==> src/rtl/sreg_mem_wb_ctl_pkg.sv <==
// Shared RV32I pipeline types: the packed control word carried down the pipe
// and the MEM/WB stage occupancy state.
package rv32i_types;

    typedef struct packed {
        logic [6:0] opcode;
        logic [2:0] funct3;
        logic [4:0] rd;
        logic       load_regfile;
        logic       mem_read;
        logic       mem_write;
        logic [2:0] regfilemux_sel;
    } rv32i_control_word;

    typedef enum logic [1:0] {
        MWB_EMPTY,
        MWB_FULL,
        MWB_WAIT,   // valid load, response pending
        MWB_DRAIN   // flushed load, response still owed by memory
    } mem_wb_state_e;

endpackage

==> src/rtl/sreg_mem_wb_ctl_if.sv <==
// MEM -> WB stage bundle: incoming slot, data-cache response, flow control
// and the held writeback slot.
interface sreg_mem_wb_ctl_if #(
    parameter int DATA_W = 32,
    parameter int CTRL_W = 21,
    parameter int MASK_W = DATA_W / 8
);
    logic              in_valid;
    logic              in_is_load;
    logic [DATA_W-1:0] in_alu;
    logic [DATA_W-1:0] in_pc;
    logic [CTRL_W-1:0] in_ctrl;
    logic              in_br_en;
    logic [MASK_W-1:0] in_mem_byte_en;
    logic              stall_i;
    logic              flush_i;
    logic              data_resp;
    logic [DATA_W-1:0] data_rdata;

    logic              out_valid;
    logic [DATA_W-1:0] out_alu;
    logic [DATA_W-1:0] out_pc;
    logic [DATA_W-1:0] out_data;
    logic [CTRL_W-1:0] out_ctrl;
    logic              out_br_en;
    logic [MASK_W-1:0] out_mem_byte_en;
    logic              busy_o;
    logic              spurious_resp_o;

    // MEM-stage / hazard-unit side.
    modport master (
        output in_valid, in_is_load, in_alu, in_pc, in_ctrl, in_br_en, in_mem_byte_en,
        output stall_i, flush_i, data_resp, data_rdata,
        input  out_valid, out_alu, out_pc, out_data, out_ctrl, out_br_en, out_mem_byte_en,
        input  busy_o, spurious_resp_o
    );

    // Stage-register side.
    modport slave (
        input  in_valid, in_is_load, in_alu, in_pc, in_ctrl, in_br_en, in_mem_byte_en,
        input  stall_i, flush_i, data_resp, data_rdata,
        output out_valid, out_alu, out_pc, out_data, out_ctrl, out_br_en, out_mem_byte_en,
        output busy_o, spurious_resp_o
    );
endinterface

==> src/rtl/sreg_mem_wb_ctl_tracker.sv <==
// Load-response tracker: keeps a load in the stage until its response lands
// and swallows the response owed to a flushed load.
module mem_resp_tracker
    import rv32i_types::*;
(
    input  logic          clk,
    input  logic          rst_n,
    input  logic          accept_i,
    input  logic          valid_i,
    input  logic          is_load_i,
    input  logic          resp_i,
    input  logic          flush_i,
    output mem_wb_state_e state_o,
    output logic          busy_o,
    output logic          cap_bundle_o,
    output logic          cap_data_o,
    output logic          spurious_resp_o
);

    mem_wb_state_e state_q, state_d;

    // NOTE: every output of this block gets a default before the case, so no
    // path through it can leave a signal unassigned and infer a latch.
    always_comb begin
        state_d         = state_q;
        cap_bundle_o    = 1'b0;
        cap_data_o      = 1'b0;
        spurious_resp_o = 1'b0;
        unique case (state_q)
            MWB_EMPTY, MWB_FULL: begin
                spurious_resp_o = resp_i & ~(accept_i & valid_i & is_load_i);
                if (flush_i) begin
                    state_d = MWB_EMPTY;
                end else if (accept_i) begin
                    cap_bundle_o = 1'b1;
                    if (!valid_i) begin
                        state_d = MWB_EMPTY;
                    end else if (!is_load_i || resp_i) begin
                        state_d    = MWB_FULL;
                        cap_data_o = is_load_i & resp_i;
                    end else begin
                        state_d = MWB_WAIT;
                    end
                end
            end
            MWB_WAIT: begin
                // A response wins over stall; paired with a flush it is dropped.
                if (resp_i) begin
                    state_d    = flush_i ? MWB_EMPTY : MWB_FULL;
                    cap_data_o = ~flush_i;
                end else if (flush_i) begin
                    state_d = MWB_DRAIN;
                end
            end
            MWB_DRAIN: begin
                if (resp_i) state_d = MWB_EMPTY;
            end
            default: state_d = MWB_EMPTY;
        endcase
    end

    // NOTE: sequential state uses non-blocking assignments so every flop
    // samples pre-edge values regardless of block ordering.
    always_ff @(posedge clk or negedge rst_n) begin
        if (!rst_n) state_q <= MWB_EMPTY;
        else        state_q <= state_d;
    end

    assign state_o = state_q;
    assign busy_o  = (state_q == MWB_WAIT) || (state_q == MWB_DRAIN);

endmodule

==> src/rtl/sreg_mem_wb_ctl.sv <==
// MEM/WB stage register with valid, stall, flush and load-response tracking;
// bubbles present a zeroed control word to writeback.
module sreg_mem_wb_ctl
    import rv32i_types::*;
#(
    parameter int DATA_W = 32,
    parameter int CTRL_W = $bits(rv32i_control_word),
    parameter int MASK_W = DATA_W / 8
) (
    input logic                clk,
    input logic                rst_n,
    sreg_mem_wb_ctl_if.slave   bus
);

    mem_wb_state_e     state;
    logic              busy, adv, cap_bundle, cap_data;

    logic [DATA_W-1:0] alu_q, pc_q, data_q;
    logic [CTRL_W-1:0] ctrl_q;
    logic              br_en_q;
    logic [MASK_W-1:0] byte_en_q;

    assign adv = ~bus.stall_i & ~busy & ~bus.flush_i;

    mem_resp_tracker u_tracker (
        .clk             (clk),
        .rst_n           (rst_n),
        .accept_i        (adv),
        .valid_i         (bus.in_valid),
        .is_load_i       (bus.in_is_load),
        .resp_i          (bus.data_resp),
        .flush_i         (bus.flush_i),
        .state_o         (state),
        .busy_o          (busy),
        .cap_bundle_o    (cap_bundle),
        .cap_data_o      (cap_data),
        .spurious_resp_o (bus.spurious_resp_o)
    );

    // NOTE: payload registers are reset too, so every output reads 0 out of
    // reset rather than X, even though out_valid already masks them.
    always_ff @(posedge clk or negedge rst_n) begin
        if (!rst_n) begin
            alu_q     <= '0;
            pc_q      <= '0;
            ctrl_q    <= '0;
            br_en_q   <= 1'b0;
            byte_en_q <= '0;
            data_q    <= '0;
        end else begin
            if (cap_bundle) begin
                alu_q     <= bus.in_alu;
                pc_q      <= bus.in_pc;
                ctrl_q    <= bus.in_ctrl;
                br_en_q   <= bus.in_br_en;
                byte_en_q <= bus.in_mem_byte_en;
            end
            if (cap_data) data_q <= bus.data_rdata;
        end
    end

    assign bus.out_valid       = (state == MWB_FULL);
    assign bus.out_alu         = alu_q;
    assign bus.out_pc          = pc_q;
    assign bus.out_data        = data_q;
    assign bus.out_ctrl        = bus.out_valid ? ctrl_q : '0;
    assign bus.out_br_en       = br_en_q;
    assign bus.out_mem_byte_en = byte_en_q;
    assign bus.busy_o          = busy;

endmodule

==> src/flat_wrapper.sv <==
// flat-port wrapper written by rule: the top's interface ports become plain ports
module sreg_mem_wb_ctl_flat import rv32i_types::*;
#(
    parameter int DATA_W = 32,
    parameter int CTRL_W = $bits(rv32i_control_word),
    parameter int MASK_W = DATA_W / 8
)
  (clk, rst_n, bus_in_valid, bus_in_is_load, bus_in_alu, bus_in_pc, bus_in_ctrl, bus_in_br_en, bus_in_mem_byte_en, bus_stall_i, bus_flush_i, bus_data_resp, bus_data_rdata, bus_out_valid, bus_out_alu, bus_out_pc, bus_out_data, bus_out_ctrl, bus_out_br_en, bus_out_mem_byte_en, bus_busy_o, bus_spurious_resp_o);
  sreg_mem_wb_ctl_if #(.DATA_W(DATA_W), .CTRL_W(CTRL_W), .MASK_W(MASK_W)) bus_i ();
  input logic clk;
  input logic rst_n;
  input wire logic [$bits(bus_i.in_valid)-1:0] bus_in_valid;
  input wire logic [$bits(bus_i.in_is_load)-1:0] bus_in_is_load;
  input wire logic [$bits(bus_i.in_alu)-1:0] bus_in_alu;
  input wire logic [$bits(bus_i.in_pc)-1:0] bus_in_pc;
  input wire logic [$bits(bus_i.in_ctrl)-1:0] bus_in_ctrl;
  input wire logic [$bits(bus_i.in_br_en)-1:0] bus_in_br_en;
  input wire logic [$bits(bus_i.in_mem_byte_en)-1:0] bus_in_mem_byte_en;
  input wire logic [$bits(bus_i.stall_i)-1:0] bus_stall_i;
  input wire logic [$bits(bus_i.flush_i)-1:0] bus_flush_i;
  input wire logic [$bits(bus_i.data_resp)-1:0] bus_data_resp;
  input wire logic [$bits(bus_i.data_rdata)-1:0] bus_data_rdata;
  output wire logic [$bits(bus_i.out_valid)-1:0] bus_out_valid;
  output wire logic [$bits(bus_i.out_alu)-1:0] bus_out_alu;
  output wire logic [$bits(bus_i.out_pc)-1:0] bus_out_pc;
  output wire logic [$bits(bus_i.out_data)-1:0] bus_out_data;
  output wire logic [$bits(bus_i.out_ctrl)-1:0] bus_out_ctrl;
  output wire logic [$bits(bus_i.out_br_en)-1:0] bus_out_br_en;
  output wire logic [$bits(bus_i.out_mem_byte_en)-1:0] bus_out_mem_byte_en;
  output wire logic [$bits(bus_i.busy_o)-1:0] bus_busy_o;
  output wire logic [$bits(bus_i.spurious_resp_o)-1:0] bus_spurious_resp_o;
  assign bus_i.in_valid = bus_in_valid;
  assign bus_i.in_is_load = bus_in_is_load;
  assign bus_i.in_alu = bus_in_alu;
  assign bus_i.in_pc = bus_in_pc;
  assign bus_i.in_ctrl = bus_in_ctrl;
  assign bus_i.in_br_en = bus_in_br_en;
  assign bus_i.in_mem_byte_en = bus_in_mem_byte_en;
  assign bus_i.stall_i = bus_stall_i;
  assign bus_i.flush_i = bus_flush_i;
  assign bus_i.data_resp = bus_data_resp;
  assign bus_i.data_rdata = bus_data_rdata;
  assign bus_out_valid = bus_i.out_valid;
  assign bus_out_alu = bus_i.out_alu;
  assign bus_out_pc = bus_i.out_pc;
  assign bus_out_data = bus_i.out_data;
  assign bus_out_ctrl = bus_i.out_ctrl;
  assign bus_out_br_en = bus_i.out_br_en;
  assign bus_out_mem_byte_en = bus_i.out_mem_byte_en;
  assign bus_busy_o = bus_i.busy_o;
  assign bus_spurious_resp_o = bus_i.spurious_resp_o;
  sreg_mem_wb_ctl #(.DATA_W(DATA_W), .CTRL_W(CTRL_W), .MASK_W(MASK_W)) u_core (.clk(clk), .rst_n(rst_n), .bus(bus_i));
endmodule
==> config.mk <==
export PLATFORM = asap7
export DESIGN_NAME = sreg_mem_wb_ctl_flat
export DESIGN_NICKNAME = d
export VERILOG_FILES = /design/src/rtl/sreg_mem_wb_ctl_pkg.sv /design/src/rtl/sreg_mem_wb_ctl_if.sv /design/src/rtl/sreg_mem_wb_ctl_tracker.sv /design/src/rtl/sreg_mem_wb_ctl.sv /design/src/flat_wrapper.sv
export SDC_FILE = /design/constraint.sdc
export NUM_CORES = 1
export LEC_CHECK = 0
export BUFFER_PORTS_ARGS = -buffer_cell BUFx4_ASAP7_75t_R
export CAP_MARGIN = 20
export CORE_UTILIZATION = 43
export CORNER = TC
export CTS_CLUSTER_SIZE = 10
export DETAILED_ROUTE_END_ITERATION = 10
export PLACE_DENSITY_LB_ADDON = 0.3
export SYNTH_ARGS = -nofsm -noshare
export SYNTH_HDL_FRONTEND = slang
export SYNTH_SLANG_ARGS = --single-unit
==> constraint.sdc <==
# times in ps, capacitances in fF
create_clock -name clk -period 205 [get_ports clk]
set_input_delay 41 -clock clk [delete_from_list [all_inputs] [get_ports clk]]
set_output_delay 41 -clock clk [all_outputs]
set_load 5 [all_outputs]
==> flow_summary_export.csv, run 1 <==
group,metric,value,unit
run_status,outcome,"finished with violations",
run_status,violations,"setup timing",
global_routing,grtUsageTotal,13.04,%
routing,drc_errors,0,
global_routing,grt_overflow,0,
timing,fin_crit,307.2,ps
worst_setup_path,worst_ep_required_time,164,ps
timing,fin_skew,4.534,ps
placed_design,place_congestion,0.5665,
timing,rsz0062_at_grt,"true",
logic_synthesis,synth_cell_types,20,
logic_synthesis,synth_xor_area_share,0,%
routing,routed_via_density,6.319,
clocking,clk_latency,83,ps
die,die_w,15.74,um
timing,setup_violations,248,
logic_synthesis,ys_ff_latch,124,
min_path,hold_path_depth,3,
clocking,cts-root-buf,"BUFx4",
logic_synthesis,ys_seq_area_share,57.93,%
layout,layout_commonest_cell,"BUFx6f",
worst_setup_path,crit_arrival,266,ps
clocking,tritoncts,"done",
timing,tightest_slew,114.1,ps
routing,first_pass_iters,4,
global_routing,grt_pass1_vias,7613,
layout,diodes,0,
timing,final_hold_viol_count,0,
logic_synthesis,synth-simple-area-share,17.02,%
global_routing,grt_pass1_wl,4039,um
layout,multi_input_comb_area,33.08,um2
die,start_util,43.99,%
routing,wirelength,3140,um
logic_synthesis,avgSynthCellArea,0.1465,um2
worst_setup_path,reg2reg_depth,8,
min_path,hold_class,"in -> reg",
layout,final_cell_mix,"BUFx6f, BUFx2, BUFx4",
placed_design,dp_slack,-34.51,ps
worst_setup_path,setup.worst_path.class,"reg -> out",
logic_synthesis,synth_comb_area_leader,"simple AND/OR/NAND/NOR gates",
flow_run,maxCapViolCount,0,
routing,via_count,8367,
layout,syn_to_final_growth,99.10,%
pwr,vdd_ir_drop_max,6.592,mV
layout,nFillCells,545,
logic_synthesis,synth_compound_area_share,14.88,%
placed_design,dp_hpwl,1516,um
routing,routedWlPerCell,2.372,um
clocking,numCtsBuffers,17,
die,dieArea,247.6,um2
layout,fin_nets,1340,
die,coreArea,184.4,um2
logic_synthesis,synth_fa_ha_area_share,0,%
pwr,power.leakage,155.7,nW
timing,fmax,3.255,GHz
timing,finalSetupTns,-9248,ps
die,rows,50,
worst_setup_path,startpoint_type,"register",
worst_setup_path,crit_fanout,6,
die,io_pins,254,
clocking,cts.sinks,124,
routing,ant_nets,0,
layout,drive_gt1_share,62.58,%
layout,seq_area,47.01,um2
timing,drv_slew,0,
logic_synthesis,synthCells,554,
timing,fin_crit_sh,149.9,%
clocking,cts.path.max_buffers,2,
placed_design,portBuffers,253,
pwr,p_per_area,18940,mW/mm2
logic_synthesis,yosys_warnings,1,
placed_design,placed_area,117.9,um2
global_routing,grt_max_degree,26,
routing,drtIter0Drc,205,
die,die_h,15.74,um
logic_synthesis,syn_area,81.14,um2
worst_setup_path,cp-end-kind,"output pin",
clocking,path_clk_slew,16,ps
layout,final_area,161.5,um2
timing,maxSlewHeadroom,64.33,%
timing,setup_slack,-102.2,ps
clocking,cts_max_level,4,
cells in the mapped netlist:
cell         count  area (um2)
DFFASRHQNx1    124       47.01
NAND2x1          4      0.3499
INVx5            1      0.1021
INVx1          109       4.768
AO22x1           1      0.1312
OA211x2          2      0.2333
AND3x1           2      0.1750
TIEHIx1          1     0.04374
AND4x1           3      0.3062
AO32x1          32       3.732
NOR2x1          73       6.386
BUFx2           17       1.239
AO21x1          90       7.873
BUFx6f           6      0.8748
BUFx3           10      0.8748
BUFx4f           3      0.3499
OR3x1            3      0.2624
OR4x1            2      0.2041
OA21x2           1      0.1021
AND2x2          70       6.124
power by group:
part           switching, mW  total (mW)  internal [mW]  leakage [nW]
clock                  0.313       0.806          0.493          7.75
combinational          0.630        1.39          0.759           127
sequential            0.0959       0.864          0.768          21.2
total                   1.04        3.06           2.02           156
critical path: stages (launching register included):
cell and delay [ps]:
DFFASRHQNx1 61, BUFx3 26, NAND2x2 23, BUFx12f 26, NOR2x1 16, BUFx6f 24
metrics by stage:
stage	utilization, %	total power [mW]	std cells	hold WS [ps]
2_1_floorplan	-	1.397	677	19.84
3_3_place_gp	63.91	1.741	1026	57.26
3_5_place_dp	63.91	1.748	1026	57.10
4_1_cts	82.54	2.893	1234	0.03351
5_1_grt	87.59	3.124	1324	0.1388
6_report	87.59	3.059	1324	4.305
worst paths after layout:
check | from | endpoint | slack [ps]
max | u_core.u_tracker.state_o[1]$_DFFE_PN0P_ | bus_out_ctrl[6] | -102
min | bus_in_ctrl[5] | u_core.ctrl_q[5]$_DFFE_PN0P_ | 4
max reg2reg | u_core.u_tracker.state_o[1]$_DFFE_PN0P_ | u_core.bus.out_alu[0]$_DFFE_PN0P_ | -58
min reg2reg | u_core.bus.out_alu[10]$_DFFE_PN0P_ | u_core.bus.out_alu[10]$_DFFE_PN0P_ | 72
max in group asynchronous | rst_n | u_core.bus.out_pc[31]$_DFFE_PN0P_ | 125
min in group asynchronous | rst_n | u_core.bus.out_pc[18]$_DFFE_PN0P_ | 17
routing by layer:
layer / global-route usage [%] / wire [um] / up-vias
M6: 0 / 0 / 0
M3: 26.88 / 1649 / 840
M2: 26.13 / 895 / 4453
M1: - / - / 2924
M4: 7.025 / 452 / 150
M5: 3.983 / 142 / 0
M7: 0 / 0 / -
registers in the layout, indices dropped and copies added (netlist names):
signal                      count
u_core.bus.out_alu             32
u_core.bus.out_data            32
u_core.u_tracker.state_o        2
u_core.bus.out_pc              32
u_core.ctrl_q                  21
u_core.bus.out_mem_byte_en      4
u_core.bus.out_br_en            1
cell type report:
| type | count | share of cell area [%] |
|---|---|---|
| clock inverters | 7 | 0.3520 |
| flip-flops and latches | 124 | 29.10 |
| clock buffers | 25 | 2.978 |
| repair buffers | 551 | 38.42 |
| well taps | 100 | 1.805 |
| multi-input cells | 283 | 20.48 |
| inverters | 110 | 3.511 |
| tie cells | 124 | 3.357 |
kinds of logic (layout without fill, tap and decap cells):
kind of cell    count (synthesis)  in the layout
compound gates                126            126
buf+inv                       146            693
flops                         124            124
other cells                     1            124
simple gates                  157            157
what timing repair did:
item                       4_1_cts  5_1_grt
setup buffers                   68       36
cloned                          29        0
gates resized for setup        427       88
hold buffers                    79       64
setup endpoints to repair      247      248
hold endpoints to repair        99       64
pin swaps                       52       50
Power figures use the tool's default switching activity.
==> inputs of run 2 (changes only) <==
--- a/config.mk
+++ b/config.mk
@@ -7,7 +7,7 @@
 export LEC_CHECK = 0
 export BUFFER_PORTS_ARGS = -buffer_cell BUFx4_ASAP7_75t_R
 export CAP_MARGIN = 20
-export CORE_UTILIZATION = 43
+export CORE_UTILIZATION = 25
 export CORNER = TC
 export CTS_CLUSTER_SIZE = 10
 export DETAILED_ROUTE_END_ITERATION = 10
==> run 2 against run 1 <==
Against the previous run:
- the run still ends with setup timing unresolved
- combinational power down 6%
- largest cell class unchanged
- global-route usage down 5.3 points
- maximum frequency down 0.97%
- via count down 7.9%
- register-to-register slack worse by 19 ps
- clock skew up 0.79 ps
- cell count up 2.5%
- cell area down 1.7%
==> flow_summary_export.csv, run 2 (same netlist as run 1, synthesis figures left out) <==
group,metric,value,unit
die,die_w,20.02,um
die,coreArea,320.4,um2
clocking,tritoncts,"done",
placed_design,dp_hpwl,1591,um
die,io_pins,254,
clocking,cts.sinks,124,
timing,final_hold_viol_count,0,
layout,layout_commonest_cell,"BUFx2",
global_routing,grt_pass1_wl,3913,um
die,rows,66,
min_path,hold_class,"in -> reg",
worst_setup_path,startpoint_type,"register",
global_routing,m2_usage,16.40,%
routing,routed_via_density,5.678,
layout,diodes,0,
routing,via_count,7705,
die,die_h,20.02,um
pwr,power_frac_seq,29.2,%
timing,rsz0062_at_grt,"true",
pwr,switching_share,34.14,%
routing,first_pass_iters,3,
timing,fin_hold_ws,5.791,ps
worst_setup_path,crit_arrival,269,ps
timing,setup_violations,248,
flow_run,maxCapViolCount,0,
timing,finalSetupTns,-11442,ps
global_routing,grt_pass1_vias,7433,
placed_design,portBuffers,253,
layout,drive_gt1_share,61.31,%
global_routing,grt_max_degree,31,
layout,multi_input_comb_area,30.82,um2
timing,fin_crit,310.2,ps
worst_setup_path,worst_ep_required_time,164,ps
die,dieArea,400.6,um2
timing,fmax,3.223,GHz
timing,maxSlewHeadroom,62.72,%
layout,seq_area,47.01,um2
timing,fin_crit_sh,151.3,%
clocking,numCtsBuffers,17,
global_routing,grtUsageTotal,7.709,%
timing,setup_slack,-105.2,ps
timing,drv_slew,0,
timing,tightest_slew,119.3,ps
worst_setup_path,setup.worst_path.class,"reg -> out",
layout,fin_nets,1341,
timing,fin_skew,5.327,ps
pwr,p_int,1.927,mW
global_routing,grt_overflow,0,
clocking,clk_latency,84,ps
pwr,p_total,2.926,mW
routing,wirelength,2578,um
layout,final_cell_mix,"BUFx2, BUFx6f, BUFx4",
placed_design,place_congestion,0.5533,
global_routing,grt_busiest_layer,"M2",
clocking,path_clk_slew,15,ps
pwr,vdd_ir_drop_max,7.031,mV
run_status,violations,"setup timing",
pwr,power.switching,998.9,uW
layout,syn_to_final_growth,95.81,%
run_status,outcome,"finished with violations",
routing,ant_nets,0,
routing,drtIter0Drc,182,
routing,routedWlPerCell,1.900,um
clocking,cts.path.max_buffers,2,
pwr,p_clk_share,26.4,%
global_routing,m3_usage,14.88,%
global_routing,grtUsagem4,3.966,%
pwr,p_per_area,18420,mW/mm2
die,start_util,25.32,%
clocking,cts-root-buf,"BUFx4",
pwr,power.leakage,149.2,nW
clocking,cts_max_level,4,
worst_setup_path,cp-end-kind,"output pin",
worst_setup_path,crit_fanout,5,
layout,nFillCells,1500,
routing,drc_errors,0,
placed_design,dp_slack,-35.11,ps
pwr,p_comb_share,44.4,%
run 2: cell count changes in the layout (fill, tap and decap cells not counted), moves of 4 or more:
cell and change:
AND2x4 -36, INVx2 -13, AND2x2 +36, INVx1 +13, BUFx3 -21, NOR2x1 +6
BUFx2 +29, INVx5 +4, NOR2x2 -6
run 2: per-layer routing:
metal	wire (um)	up-vias
M1	-	2926
M2	960	4136
M3	1235	500
M4	263	143
M5	118	0
M6	0	0
M7	0	-
run 2: power groups by stage:
stage          logic (mW)  registers (mW)  clock network [mW]
2_1_floorplan       0.548           0.849                   0
3_3_place_gp        0.897           0.857                   0
3_5_place_dp        0.899           0.856                   0
4_1_cts              1.21           0.845               0.788
5_1_grt              1.34           0.860               0.813
6_report             1.30           0.854               0.774
run 2: repair_timing:
item | CTS | global route
setup buffers | 43 | 28
gates resized for setup | 360 | 76
pin swaps | 32 | 23
gates cloned | 18 | 2
hold endpoints to repair | 149 | 28
setup endpoints to repair | 248 | 249
hold buffers | 146 | 28
run 2: area by class of cell:
type	count	area share [%]
clock buffer	21	2.615
clock inverter	11	0.6240
inverter	110	3.450
multi-input combinational	283	19.40
sequential	124	29.59
tap	132	2.423
tie	124	3.414
timing repair buffer	552	38.49
run 2: final timing paths:
check	startpoint	to	slack (ps)	cells past startpoint
max	u_core.u_tracker.state_o[1]$_DFFE_PN0P_	bus_out_ctrl[18]	-105	4
min	bus_data_rdata[19]	u_core.bus.out_data[19]$_DFFE_PN0P_	6	3
max reg2reg	u_core.u_tracker.state_o[1]$_DFFE_PN0P_	u_core.bus.out_data[31]$_DFFE_PN0P_	-77	9
min reg2reg	u_core.bus.out_mem_byte_en[2]$_DFFE_PN0P_	u_core.bus.out_mem_byte_en[2]$_DFFE_PN0P_	72	2
max in group asynchronous	rst_n	u_core.bus.out_alu[1]$_DFFE_PN0P_	128	4
min in group asynchronous	rst_n	u_core.ctrl_q[2]$_DFFE_PN0P_	12	4
run 2: critical path, cell delays in order, from the launching register on:
cell and delay (ps):
DFFASRHQNx1 73, NAND2x2 37, BUFx6f 33, NOR2x2 13, BUFx6f 23
run 2: through the flow:
| stage | instance area, um2 | utilization, % | instances |
|---|---|---|---|
| after detailed placement | 119.7 | 37.37 | 1066 |
| after global placement | 119.7 | 37.37 | 1066 |
| final | 158.9 | 49.58 | 1357 |
| after global routing | 158.9 | 49.58 | 1357 |
| after floorplan | 90.16 | - | 677 |
| after CTS | 151.9 | 47.40 | 1304 |
==> inputs of run 3 (changes only) <==
==> constraint.sdc (replaced) <==
# times in ps, capacitances in fF
create_clock -name clk -period 205 [get_ports clk]
set_input_delay 20.5 -clock clk [delete_from_list [all_inputs] [get_ports clk]]
set_output_delay 20.5 -clock clk [all_outputs]
set_load 5 [all_outputs]
==> run 3 against run 2 <==
Against the previous run:
- the flow still finishes with violations (setup timing)
- sequential share of layout area down 2.1 points
- critical path depth up 1
- hold slack worse by 0.35 ps
- core utilization up 3.8 points
- non-clock buffer count up 139
- register-to-register slack better by 17 ps
- sequential power about the same
- die area unchanged
- worst setup slack better by 22 ps
- via count up 8.8%
- routed wire length up 8.4%
- critical path type unchanged
- largest power group unchanged
==> flow_summary_export.csv, run 3 (same netlist as run 1, synthesis figures left out) <==
group,metric,value,unit
layout,drive_gt1_share,64.44,%
global_routing,grt_overflow,0,
clocking,cts.sinks,124,
worst_setup_path,rr_endpoint,"u_core.bus.out_data[11]$_DFFE_PN0P_",
timing,drv_slew,0,
worst_setup_path,path_delay_family,"buffers and inverters",
clocking,path_clk_slew,15,ps
global_routing,grtUsageTotal,8.037,%
timing,fin_crit_sh,140.6,%
routing,drtIter0Drc,157,
min_path,min_to,"u_core.bus.out_data[10]$_DFFE_PN0P_",
routing,ant_nets,0,
worst_setup_path,setup.worst_path.class,"reg -> out",
routing,first_pass_iters,4,
clocking,clk_latency,83,ps
worst_setup_path,crit_fanout,5,
layout,final_area,171.1,um2
die,die_h,20.02,um
run_status,outcome,"finished with violations",
placed_design,portBuffers,253,
worst_setup_path,cpMostUsedCell,"BUFx6f",
die,dieArea,400.6,um2
layout,fin_nets,1480,
timing,fin_skew,4.950,ps
global_routing,grt_pass1_wl,4086,um
routing,wirelength,2794,um
clocking,tritoncts,"done",
worst_setup_path,max_stage_delay,62,ps
die,rows,66,
run_status,violations,"setup timing",
timing,setup_slack,-83.14,ps
worst_setup_path,rr_startpoint,"u_core.u_tracker.state_o[1]$_DFFE_PN0P_",
timing,rsz0062_at_grt,"true",
min_path,hold_path_depth,4,
worst_setup_path,worst_ep_required_time,185,ps
timing,finalSetupTns,-7332,ps
placed_design,placed_area,120.0,um2
timing,final_hold_viol_count,0,
layout,diodes,0,
routing,routed_via_density,5.606,
layout,syn_to_final_growth,110.8,%
worst_setup_path,cpMaxStageDelayCell,"DFFASRHQNx1",
worst_setup_path,reg2reg_depth,8,
die,io_pins,254,
timing,tightest_slew,151.9,ps
layout,final_cell_mix,"BUFx2, BUFx6f, BUFx4",
clocking,cts.path.max_buffers,2,
timing,fin_crit,288.1,ps
flow_run,maxCapViolCount,0,
global_routing,grt_max_degree,34,
die,coreArea,320.4,um2
timing,maxSlewHeadroom,52.52,%
routing,routedWlPerCell,1.868,um
placed_design,dp_hpwl,1650,um
clocking,cts_max_level,4,
die,die_w,20.02,um
worst_setup_path,r2r_slack,-60,ps
min_path,hold_class,"in -> reg",
die,start_util,25.32,%
timing,fmax,3.471,GHz
worst_setup_path,crit_chain,"BUFx3 -> NAND2x2 -> BUFx6f -> NOR2x1 -> BUFx6f",
min_path,min_from,"bus_data_rdata[10]",
clocking,numCtsBuffers,17,
clocking,cts-root-buf,"BUFx4",
layout,layout_commonest_cell,"BUFx2",
pwr,p_per_area,17490,mW/mm2
routing,drc_errors,0,
worst_setup_path,cp-end-kind,"output pin",
global_routing,grt_pass1_vias,7949,
worst_setup_path,worstPathBufferInverterCount,3,
pwr,power.leakage,163.7,nW
worst_setup_path,crit_arrival,268,ps
timing,setup_violations,159,
worst_setup_path,startpoint_type,"register",
placed_design,place_congestion,0.5477,
pwr,vdd_ir_drop_max,4.983,mV
routing,via_count,8386,
-- run 3: worst max-delay path by stage --
stage,from,end,slack [ps],cells past startpoint
floorplan,u_core.u_tracker.state_o[1]$_DFFE_PN0P_,u_core.bus.out_data[10]$_DFFE_PN0P_,-14,7
global placement,u_core.u_tracker.state_o[1]$_DFFE_PN0P_,u_core.bus.out_data[30]$_DFFE_PN0P_,-20,6
detailed placement,u_core.u_tracker.state_o[1]$_DFFE_PN0P_,u_core.bus.out_data[29]$_DFFE_PN0P_,-22,6
CTS,u_core.u_tracker.state_o[1]$_DFFE_PN0P_,bus_out_ctrl[14],-82,5
global route,u_core.u_tracker.state_o[1]$_DFFE_PN0P_,bus_out_ctrl[16],-96,5
finish,u_core.u_tracker.state_o[1]$_DFFE_PN0P_,bus_out_ctrl[16],-83,5
-- run 3: where the power goes --
group	switching, mW	internal (mW)
clock	0.327	0.463
combinational	0.594	0.751
sequential	0.0889	0.768
total	1.01	1.98
-- run 3: metrics by stage --
step	util, %	hold slack (ps)	total power [mW]	setup slack (ps)	std cells
2_1_floorplan	-	-0.6627	1.396	-14.26	677
3_3_place_gp	37.44	40.93	1.756	-19.94	1064
3_5_place_dp	37.44	40.70	1.759	-21.81	1064
4_1_cts	49.93	-22.12	2.902	-81.80	1401
5_1_grt	53.39	-0.1669	3.083	-96.24	1496
6_report	53.39	5.439	2.992	-83.14	1496
-- run 3: layout make-up --
type | instances | area [um2]
well taps | 132 | 3.849
multi-input cells | 283 | 31.49
clock inverters | 10 | 0.9331
inverters | 110 | 5.584
fillers | 1415 | 149.4
repair buffers | 691 | 72.42
flip-flops and latches | 124 | 47.01
clock buffers | 22 | 4.359
tie cells | 124 | 5.424
-- run 3: worst min-delay path: stages --
cell and delay, ps:
BUFx2 15, BUFx4 24, BUFx2 18, AO32x1 24
-- run 3: per-layer routing --
layer	global-route usage (%)	wire, um	vias up
M7	0	0	-
M6	0	0	0
M5	3.161	153	4
M4	3.870	291	142
M3	15.31	1324	534
M2	17.26	1024	4502
M1	-	-	3204
-- run 3: timing repair --
action / CTS / global route
resized for setup: 361 / 112
setup buffers: 48 / 24
pin swaps: 58 / 47
setup endpoints to repair: 247 / 249
hold buffers: 234 / 65
cloned: 23 / 8
hold endpoints to repair: 178 / 57
